[src/rtl/cnn_pkg.sv]
// Shared types and sizing helpers for the CNN streaming stages.
package cnn_pkg;

    localparam int PKG_BITWIDTH = 8;
    localparam int PIPE_LATENCY = 3;

    typedef logic [PKG_BITWIDTH-1:0]        pixel_t;
    typedef logic signed [PKG_BITWIDTH-1:0] weight_t;

    // Product width plus enough growth bits to sum every kernel tap.
    function automatic int acc_width(input int bw, input int fsize);
        return 2 * bw + 1 + $clog2(fsize);
    endfunction

endpackage

[src/rtl/line_buffer.sv]
// Enable-gated shift-register delay line holding one image row minus the window width.
module line_buffer
    import cnn_pkg::*;
#(
    parameter int bitwidth = 8,
    parameter int depth    = 8
) (
    input  logic                clock,
    input  logic                reset,
    input  logic                en,
    input  logic [bitwidth-1:0] pixel,
    output logic [bitwidth-1:0] delayed
);

    logic [bitwidth-1:0] taps [depth];

    always_ff @(posedge clock or posedge reset) begin
        if (reset) begin
            for (int k = 0; k < depth; k++) taps[k] <= '0;
        end else if (en) begin
            taps[0] <= pixel;
            for (int k = 1; k < depth; k++) taps[k] <= taps[k-1];
        end
    end

    assign delayed = taps[depth-1];

endmodule

[src/rtl/conv_window_stream.sv]
// Streaming 2D convolution: line-buffered sliding window, signed kernel, shift/ReLU/saturate.
// Optional bias register enabled by defining CONV_BIAS_EN (written at weight_addr == filterSize).
module conv_window_stream
    import cnn_pkg::*;
#(
    parameter int bitwidth    = 8,
    parameter int filterWidth = 3,
    parameter int imageWidth  = 11,
    parameter int imageHeight = 11,
    parameter int outShift    = 0
) (
    input  logic                                          clock,
    input  logic                                          reset,
    input  logic [bitwidth-1:0]                           data_in,
    input  logic                                          isValid,
    input  logic                                          weight_we,
    input  logic [$clog2(filterWidth*filterWidth)-1:0]    weight_addr,
    input  logic [bitwidth-1:0]                           weight_data,
    output logic [bitwidth-1:0]                           conv_out,
    output logic                                          convReady_out,
    output logic                                          frameDone_out
);

    localparam int FSIZE    = filterWidth * filterWidth;
    localparam int PROD_W   = 2 * bitwidth + 1;
    localparam int ACC_W    = acc_width(bitwidth, FSIZE);
    localparam int CW       = $clog2(imageWidth);
    localparam int RW       = $clog2(imageHeight);
    localparam int LB_DEPTH = imageWidth - filterWidth;

    localparam logic [CW-1:0] COL_LAST  = CW'(imageWidth - 1);
    localparam logic [RW-1:0] ROW_LAST  = RW'(imageHeight - 1);
    localparam logic [CW-1:0] COL_FIRST = CW'(filterWidth - 1);
    localparam logic [RW-1:0] ROW_FIRST = RW'(filterWidth - 1);
    localparam logic signed [ACC_W-1:0] OUT_MAX = ACC_W'((1 << bitwidth) - 1);

    function automatic logic [bitwidth-1:0] relu_sat(input logic signed [ACC_W-1:0] acc);
        logic signed [ACC_W-1:0] shifted;
        shifted = acc >>> outShift;
        if (shifted < 0)            return '0;
        else if (shifted > OUT_MAX) return {bitwidth{1'b1}};
        else                        return bitwidth'(shifted);
    endfunction

    logic signed [bitwidth-1:0] weights [FSIZE];
    logic signed [ACC_W-1:0]    bias_ext;

    always_ff @(posedge clock or posedge reset) begin
        if (reset) begin
            for (int k = 0; k < FSIZE; k++) weights[k] <= '0;
        end else if (weight_we && int'(weight_addr) < FSIZE) begin
            weights[weight_addr] <= weight_data;
        end
    end

`ifdef CONV_BIAS_EN
    logic signed [bitwidth-1:0] bias;

    always_ff @(posedge clock or posedge reset) begin
        if (reset)                                          bias <= '0;
        else if (weight_we && int'(weight_addr) == FSIZE)   bias <= weight_data;
    end

    assign bias_ext = ACC_W'(bias);
`else
    assign bias_ext = '0;
`endif

    logic [CW-1:0]       col;
    logic [RW-1:0]       row;
    logic [bitwidth-1:0] win_p0 [filterWidth][filterWidth];
    logic [bitwidth-1:0] lb_tap [filterWidth-1];
    logic                vld_p0, last_p0;
    logic                win_valid, frame_last;

    assign win_valid  = (row >= ROW_FIRST) && (col >= COL_FIRST);
    assign frame_last = (row == ROW_LAST) && (col == COL_LAST);

    // Each line buffer takes the pixel leaving a window row and feeds the row above.
    for (genvar g = 0; g < filterWidth - 1; g++) begin : g_lb
        line_buffer #(
            .bitwidth (bitwidth),
            .depth    (LB_DEPTH)
        ) u_lb (
            .clock   (clock),
            .reset   (reset),
            .en      (isValid),
            .pixel   (win_p0[g+1][0]),
            .delayed (lb_tap[g])
        );
    end

    // Stage 0: window shift and raster position tracking on accepted pixels.
    always_ff @(posedge clock or posedge reset) begin
        if (reset) begin
            col     <= '0;
            row     <= '0;
            vld_p0  <= 1'b0;
            last_p0 <= 1'b0;
            for (int i = 0; i < filterWidth; i++)
                for (int j = 0; j < filterWidth; j++)
                    win_p0[i][j] <= '0;
        end else begin
            vld_p0  <= isValid && win_valid;
            last_p0 <= isValid && win_valid && frame_last;
            if (isValid) begin
                for (int i = 0; i < filterWidth; i++)
                    for (int j = 0; j < filterWidth - 1; j++)
                        win_p0[i][j] <= win_p0[i][j+1];
                for (int i = 0; i < filterWidth - 1; i++)
                    win_p0[i][filterWidth-1] <= lb_tap[i];
                win_p0[filterWidth-1][filterWidth-1] <= data_in;
                if (col == COL_LAST) begin
                    col <= '0;
                    row <= (row == ROW_LAST) ? '0 : row + 1'b1;
                end else begin
                    col <= col + 1'b1;
                end
            end
        end
    end

    // Stage 1: per-tap signed products (pixel is zero-extended to stay non-negative).
    logic signed [PROD_W-1:0] prod_next [FSIZE];
    logic signed [PROD_W-1:0] prod_p1   [FSIZE];

    always_comb begin
        for (int k = 0; k < FSIZE; k++) begin
            prod_next[k] = PROD_W'($signed({1'b0, win_p0[k / filterWidth][k % filterWidth]}))
                         * PROD_W'(weights[k]);
        end
    end

    // Stage 2: sum of products plus optional bias.
    logic signed [ACC_W-1:0] acc_next;
    logic signed [ACC_W-1:0] acc_p2;

    always_comb begin
        acc_next = bias_ext;
        for (int k = 0; k < FSIZE; k++) acc_next = acc_next + ACC_W'(prod_p1[k]);
    end

    always_ff @(posedge clock) begin
        for (int k = 0; k < FSIZE; k++) prod_p1[k] <= prod_next[k];
        acc_p2 <= acc_next;
    end

    logic vld_p1, last_p1, vld_p2, last_p2;

    // Stage 3: shift, ReLU and clamp into the output register.
    always_ff @(posedge clock or posedge reset) begin
        if (reset) begin
            vld_p1        <= 1'b0;
            last_p1       <= 1'b0;
            vld_p2        <= 1'b0;
            last_p2       <= 1'b0;
            conv_out      <= '0;
            convReady_out <= 1'b0;
            frameDone_out <= 1'b0;
        end else begin
            vld_p1        <= vld_p0;
            last_p1       <= last_p0;
            vld_p2        <= vld_p1;
            last_p2       <= last_p1;
            convReady_out <= vld_p2;
            frameDone_out <= vld_p2 && last_p2;
            if (vld_p2) conv_out <= relu_sat(acc_p2);
        end
    end

endmodule

[config.mk]
export PLATFORM = ihp-sg13g2
export DESIGN_NAME = conv_window_stream
export DESIGN_NICKNAME = d
export VERILOG_FILES = /design/src/rtl/cnn_pkg.sv /design/src/rtl/line_buffer.sv /design/src/rtl/conv_window_stream.sv
export SDC_FILE = /design/constraint.sdc
export NUM_CORES = 2
export LEC_CHECK = 0
export BUFFER_PORTS_ARGS = -buffer_cell sg13g2_buf_1
export CELL_PAD_IN_SITES_DETAIL_PLACEMENT = 1
export CELL_PAD_IN_SITES_GLOBAL_PLACEMENT = 2
export CORE_AREA = 20 20 467 470
export DETAILED_ROUTE_END_ITERATION = 7
export DIE_AREA = 0 0 487 490
export GPL_TIMING_DRIVEN = 1
export PLACE_DENSITY_LB_ADDON = 0.1
export SYNTH_ARGS = -nofsm -noshare
export SYNTH_HDL_FRONTEND = slang
export SYNTH_SLANG_ARGS = --single-unit
export TNS_END_PERCENT = 20
[constraint.sdc]
create_clock -name clock -period 8.05 [get_ports clock]
set_input_delay 0.805 -clock clock [delete_from_list [all_inputs] [get_ports clock]]
set_output_delay 0.805 -clock clock [all_outputs]
set_load 0.005 [all_outputs]
### After elaboration in Yosys (flattened, before gate mapping)

Memories as Yosys holds them, arrays and structs flattened.
Index checks and enable logic that the tools add are counted.

* RAM bits: 153
* logic and storage cells: 91
* memories: 1
* register bits after elaboration: 317
* output and inout bits: 10

Memories
* prod_p1: depth 9, bits a word 17, read ports 9, clocked after Yosys merged registers in 0, wr ports 9, line conv_window_stream.sv:125 `logic signed [PROD_W-1:0] prod_p1 [FSIZE];`

* $lt $le $gt $ge: 7
* reductions and logical operators: 8
* muxes and demuxes: 7
* $add $sub $neg: 10
* bitwise operators: 1
* multipliers: 9
* equality and inequality tests: 2

Operators by type and width (number)
* 9-bit by 8-bit multiplier with 17-bit output: 9
* 21-bit by 17-bit adder with 21-bit output: 4
* 72-bit bitwise mux: 1
* 8-bit demux with 4-bit select: 1
* 8-bit two-way mux: 3
* 20-bit by 17-bit adder with 21-bit output: 1
* 21-bit by 9-bit greater-than comparator with 1-bit output, second input constant: 1
* 21-bit by 1-bit less-than comparator with 1-bit output, second input constant: 1
* 19-bit by 17-bit adder with 20-bit output: 1
* 18-bit by 17-bit adder with 19-bit output: 1
* 17-bit by 17-bit adder with 18-bit output: 1
* 4-bit by 1-bit adder with 4-bit output, second input constant: 2
* 4-bit equality test, second input constant: 2
* 4-bit by 2-bit greater-or-equal comparator with 1-bit output, second input constant: 2
* 4-bit two-way mux: 2
* 1-bit logical AND: 7
* 5-bit greater-or-equal comparator, second input constant: 1
* 5-bit by 1-bit less-than comparator with 1-bit output, second input constant: 1
* 4-bit NOT with 5-bit output: 1
* 4-bit less-than comparator, second input constant: 1
* 2-bit AND reduction: 1

### Logic depth before layout (Yosys ltp)

An unclocked memory read counts as a cell.

* word-level depth: 9
* mapped depth: 27
* gate-level depth less buffers: 20

### By module

A second synthesis with hierarchy kept.

* cells, all modules: 6032
* area total of the unflattened synthesis: 79493.5 um^2

Modules (own cells, without submodules)
* conv_window_stream: sequential area each 16313.3 um^2, area each 70124.0 um^2, cells each 5744, times used 1
* line_buffer: sequential area each 3135.3 um^2, area each 4684.8 um^2, cells each 144, times used 2

### Worst setup path after synthesis

No wires, ideal clock.

* path kind: flip-flop to flip-flop
* start point: mem prod_p1[0][21] (netlist name)
* end point: reg acc_p2[18]
* path buffers: 5
* data required time: 7928 ps
* arrival time: 3143 ps
* setup time: 122 ps
* setup slack: 4786 ps
* stages on the path, launching flop included: 26
* period minus slack after synthesis: 3264 ps
* path through: dfrbpq_1 > xnor2_1 > xnor2_1 > buf_1 > a21o_1 > buf_2 > and4_1 > or2_1 > xnor2_1 > a21o_1 > buf_1 > xor2_1 > or4_1 > nand4_1 > a21oi_2 > nor4_2 > nor4_1 > nor3_2 > buf_8 > o21ai_1 > and3_2 > o21ai_1 > a221oi_1 > buf_2 > mux2_1 > mux2_1

RTL lines
* start, declared: line conv_window_stream.sv:125
* end signal, assigned: line conv_window_stream.sv:145 `acc_p2 <= acc_next;`
* end, declared: line conv_window_stream.sv:136 `logic signed [ACC_W-1:0] acc_p2;`

==> impl_metrics.py <==
metrics = {
    "timing": {
        "worst_pin_slew_ns": 0.8711,
        "slew-limit-headroom": 0.6526,
        "setup_viol": 0,
        "drv_slew": 0,
        "grt_setup_unrepaired": "false",
        "finalSetupTns_ns": 0,
        "finalCriticalPeriod_ns": 3.795,
        "finClkSkew_ns": 0.01342,
        "drv_fanout": 1,
        "hold_violations": 0,
        "layout_worst_path_cycle_share": 0.4714,
        "max_clock_freq_ghz": 0.2635,
    },
    "clock_tree": {
        "clkTransAtPathRegs_ns": 0.03,
        "holdBufCountCts": 0,
        "cts_tree": "done",
        "cts_made_buffers": 76,
        "ctsRootBufferMaster": "buf_16",
        "cts_buffer_depth": 3,
        "cts_setup_buffers": 0,
        "clock_sinks": 461,
        "clk_latency_ns": 0.35,
        "htree_levels": 4,
        "cts_resized": 0,
    },
    "drt": {
        "final_antenna_net_count": 0,
        "drc": 0,
        "via_per_inst": 6.199,
        "wl_mm": 182.5,
        "drt_iter0_drc": 1504,
        "drtPass1Iterations": 4,
        "num_vias": 38150,
        "drt-wirelength-per-cell_um": 29.65,
    },
    "setup_path": {
        "r2r_setup_slack_ns": 4.26,
        "critPathKind": "reg -> reg",
        "critical_path_arrival_ns": 4.02,
        "crit_slowest_cell": "xnor2_1",
        "cp_slowest_stage_delay_ns": 0.30,
        "path_cells": "xnor2_1, xnor2_1, a21o_1, a21oi_1, mux2_1, nor4_1, xnor2_1, xor2_1, or4_1, nand4_1, a21oi_2, nor4_2, nor4_1, nor3_2, o21ai_1, and3_2, o21ai_1, a221oi_1, mux2_1, mux2_1",
        "r2r_cells": 20,
        "r2r-start": "prod_p1[0][21]",
        "r2r-end": "acc_p2[18]",
        "cp-start-kind": "register",
        "critPathMaxFanout": 8,
        "critical_path_required_ns": 8.28,
        "endpoint_kind": "register",
    },
    "floorplan": {
        "io_pins": 34,
        "core_area_um2": 199100,
        "die_y_um": 490,
        "taps": 0,
        "die-area_um2": 238600,
        "core.rowCount": 118,
        "start_util": 0.3984,
        "die_w_um": 487,
    },
    "min_path": {
        "min_path_type": "reg -> reg",
        "hold-path-endpoint": "vld_p2",
        "holdPathStages": 0,
        "hp-start": "vld_p1",
    },
    "logic_synthesis": {
        "yosysWarnings": 2,
        "yosys.area.top_type_share": 0.2847,
        "synth_area_leaders": "dfrbpq_1 28%, xnor2_1 14%, nand2_1 8.5%, o21ai_1 7.3%, mux2_1 6.4%",
        "yosysTopAreaCell": "dfrbpq_1",
        "synthDistinctLibCells": 33,
        "syn_inst": 6120,
        "syn_area_um2": 79320,
        "ys_ff_latch": 461,
        "seq_area_frac_synth": 0.2847,
        "syn_area_per_cell_um2": 12.96,
    },
    "outcome": {
        "violations": "fanout limit",
        "outcome": "finished, violations left",
    },
    "global_routing": {
        "gr-usage-all-layers": 0.09773,
        "first_global_vias": 39840,
        "grt_max_degree": 17,
        "antenna_found_initial": 9,
        "grt_overflow": 0,
        "grt_first_pass_wirelength_mm": 278.3,
    },
    "run": {
        "cap_violations": 0,
    },
    "placement": {
        "dp_hpwl_mm": 150.4,
        "portBuffers": 33,
        "gp_congestion": 0.4640,
    },
    "final_layout": {
        "area_growth_pct": 4.179,
        "fin_nets": 6169,
        "drive_gt1_frac": 0.01430,
    },
}
==> critical path, delay by kind of cell (launching register included) <==
family           cells  cell delay, ns
flip-flops           1            0.20
multiplexers         3            0.48
XOR/XNOR             4            0.79
AO/OA/AOI/OAI        6            1.09
AND/OR/NAND/NOR      7            1.10
==> worst max-delay path by stage <==
stage                    from         end  cells after the start
6_report       prod_p1[0][21]  acc_p2[18]                     20
5_1_grt        prod_p1[0][21]  acc_p2[18]                     20
4_1_cts        prod_p1[0][21]  acc_p2[18]                     20
3_5_place_dp   prod_p1[0][21]  acc_p2[18]                     20
3_3_place_gp   prod_p1[0][38]  acc_p2[18]                     20
2_1_floorplan           reset      col[0]                      1
==> flip-flops by register name (all words and copies together), names as in the netlist <==
signal,count
acc_p2,21
vld_p0,1
col,4
win_p0,72
last_p1,1
g_lb.u_lb.delayed,16
last_p2,1
convReady_out,1
vld_p1,1
row,4
conv_out,8
weights,72
prod_p1,144
vld_p2,1
g_lb.u_lb.taps,112
frameDone_out,1
last_p0,1
==> synth_stat cells <==
cell type / number
a21o_1: 92
a21oi_1: 315
a21oi_2: 1
a221oi_1: 53
a22oi_1: 142
and2_1: 172
and3_1: 17
and3_2: 1
and4_1: 11
buf_1: 598
buf_2: 19
buf_8: 1
dfrbpq_1: 461
inv_1: 184
mux2_1: 278
nand2_1: 928
nand2b_1: 160
nand3_1: 109
nand3b_1: 20
nand4_1: 64
nor2_1: 443
nor2b_1: 111
nor3_1: 68
nor3_2: 1
nor4_1: 11
nor4_2: 1
o21ai_1: 635
or2_1: 142
or3_1: 12
or4_1: 5
tiehi: 1
xnor2_1: 791
xor2_1: 273
==> area by class of cell <==
type	count	area, um2
multi-input cells	4856	51190
inverters	184	1002
flip-flops and latches	461	22580
clock buffers	82	3720
clock inverters	3	19.96
fillers	14390	116500
repair buffers	401	2910
diodes	2	10.89
tie cells	165	1198
==> stage by stage <==
step | instance area [um2] | hold slack (ns) | setup slack (ns) | instances | utilization
3_3_place_gp | 78880 | 0.1844 | 4.366 | 6067 | 0.3962
3_5_place_dp | 78880 | 0.1856 | 4.249 | 6067 | 0.3962
4_1_cts | 82620 | 0.1938 | 4.237 | 6152 | 0.4150
5_1_grt | 82620 | 0.1949 | 3.852 | 6152 | 0.4150
6_report | 82630 | 0.1906 | 4.255 | 6154 | 0.4150
2_1_floorplan | 80510 | 0.1836 | 2.044 | 6284 | -
==> cells in the final DEF (no fill, tap or decap), types with 5 or more instances in the layout <==
master / netlist / layout
inv_1: 184 / 185
a221oi_1: 53 / 53
nor3_1: 68 / 68
nor2b_1: 111 / 111
a21o_1: 92 / 92
and3_1: 17 / 17
nand3_1: 109 / 109
dfrbpq_1: 461 / 461
o21ai_1: 635 / 635
buf_1: 598 / 401
xor2_1: 273 / 273
nor4_1: 11 / 11
nor2_1: 443 / 443
and4_1: 11 / 11
or4_1: 5 / 5
nand2b_1: 160 / 160
nand3b_1: 20 / 20
and2_1: 172 / 172
nand2_1: 928 / 928
a21oi_1: 315 / 315
a22oi_1: 142 / 142
mux2_1: 278 / 278
nand4_1: 64 / 64
xnor2_1: 791 / 791
or3_1: 12 / 12
tiehi: 1 / 165
buf_16: 0 / 82
or2_1: 142 / 142
==> logic make-up after synthesis <==
group	Yosys count	synth area share
buffers and inverters	802	0.06982
AOI/OAI and AO/OA	1238	0.1527
xor gates and xnor gates	1064	0.1947
DFF	461	0.2847
other	1	0.00009151
and+or+nand+nor	2276	0.2343
muxes	278	0.06360
==> per-layer routing <==
metal,global-route usage,up-vias,wire [um]
Metal5,0,-,0
Metal1,-,20240,-
Metal2,0.2373,17540,98140
Metal4,0.001291,0,3201
Metal3,0.1593,370,81130
Power is not shown: default switching activity piles up to over one toggle a cycle in this logic, so the estimate is an artifact.
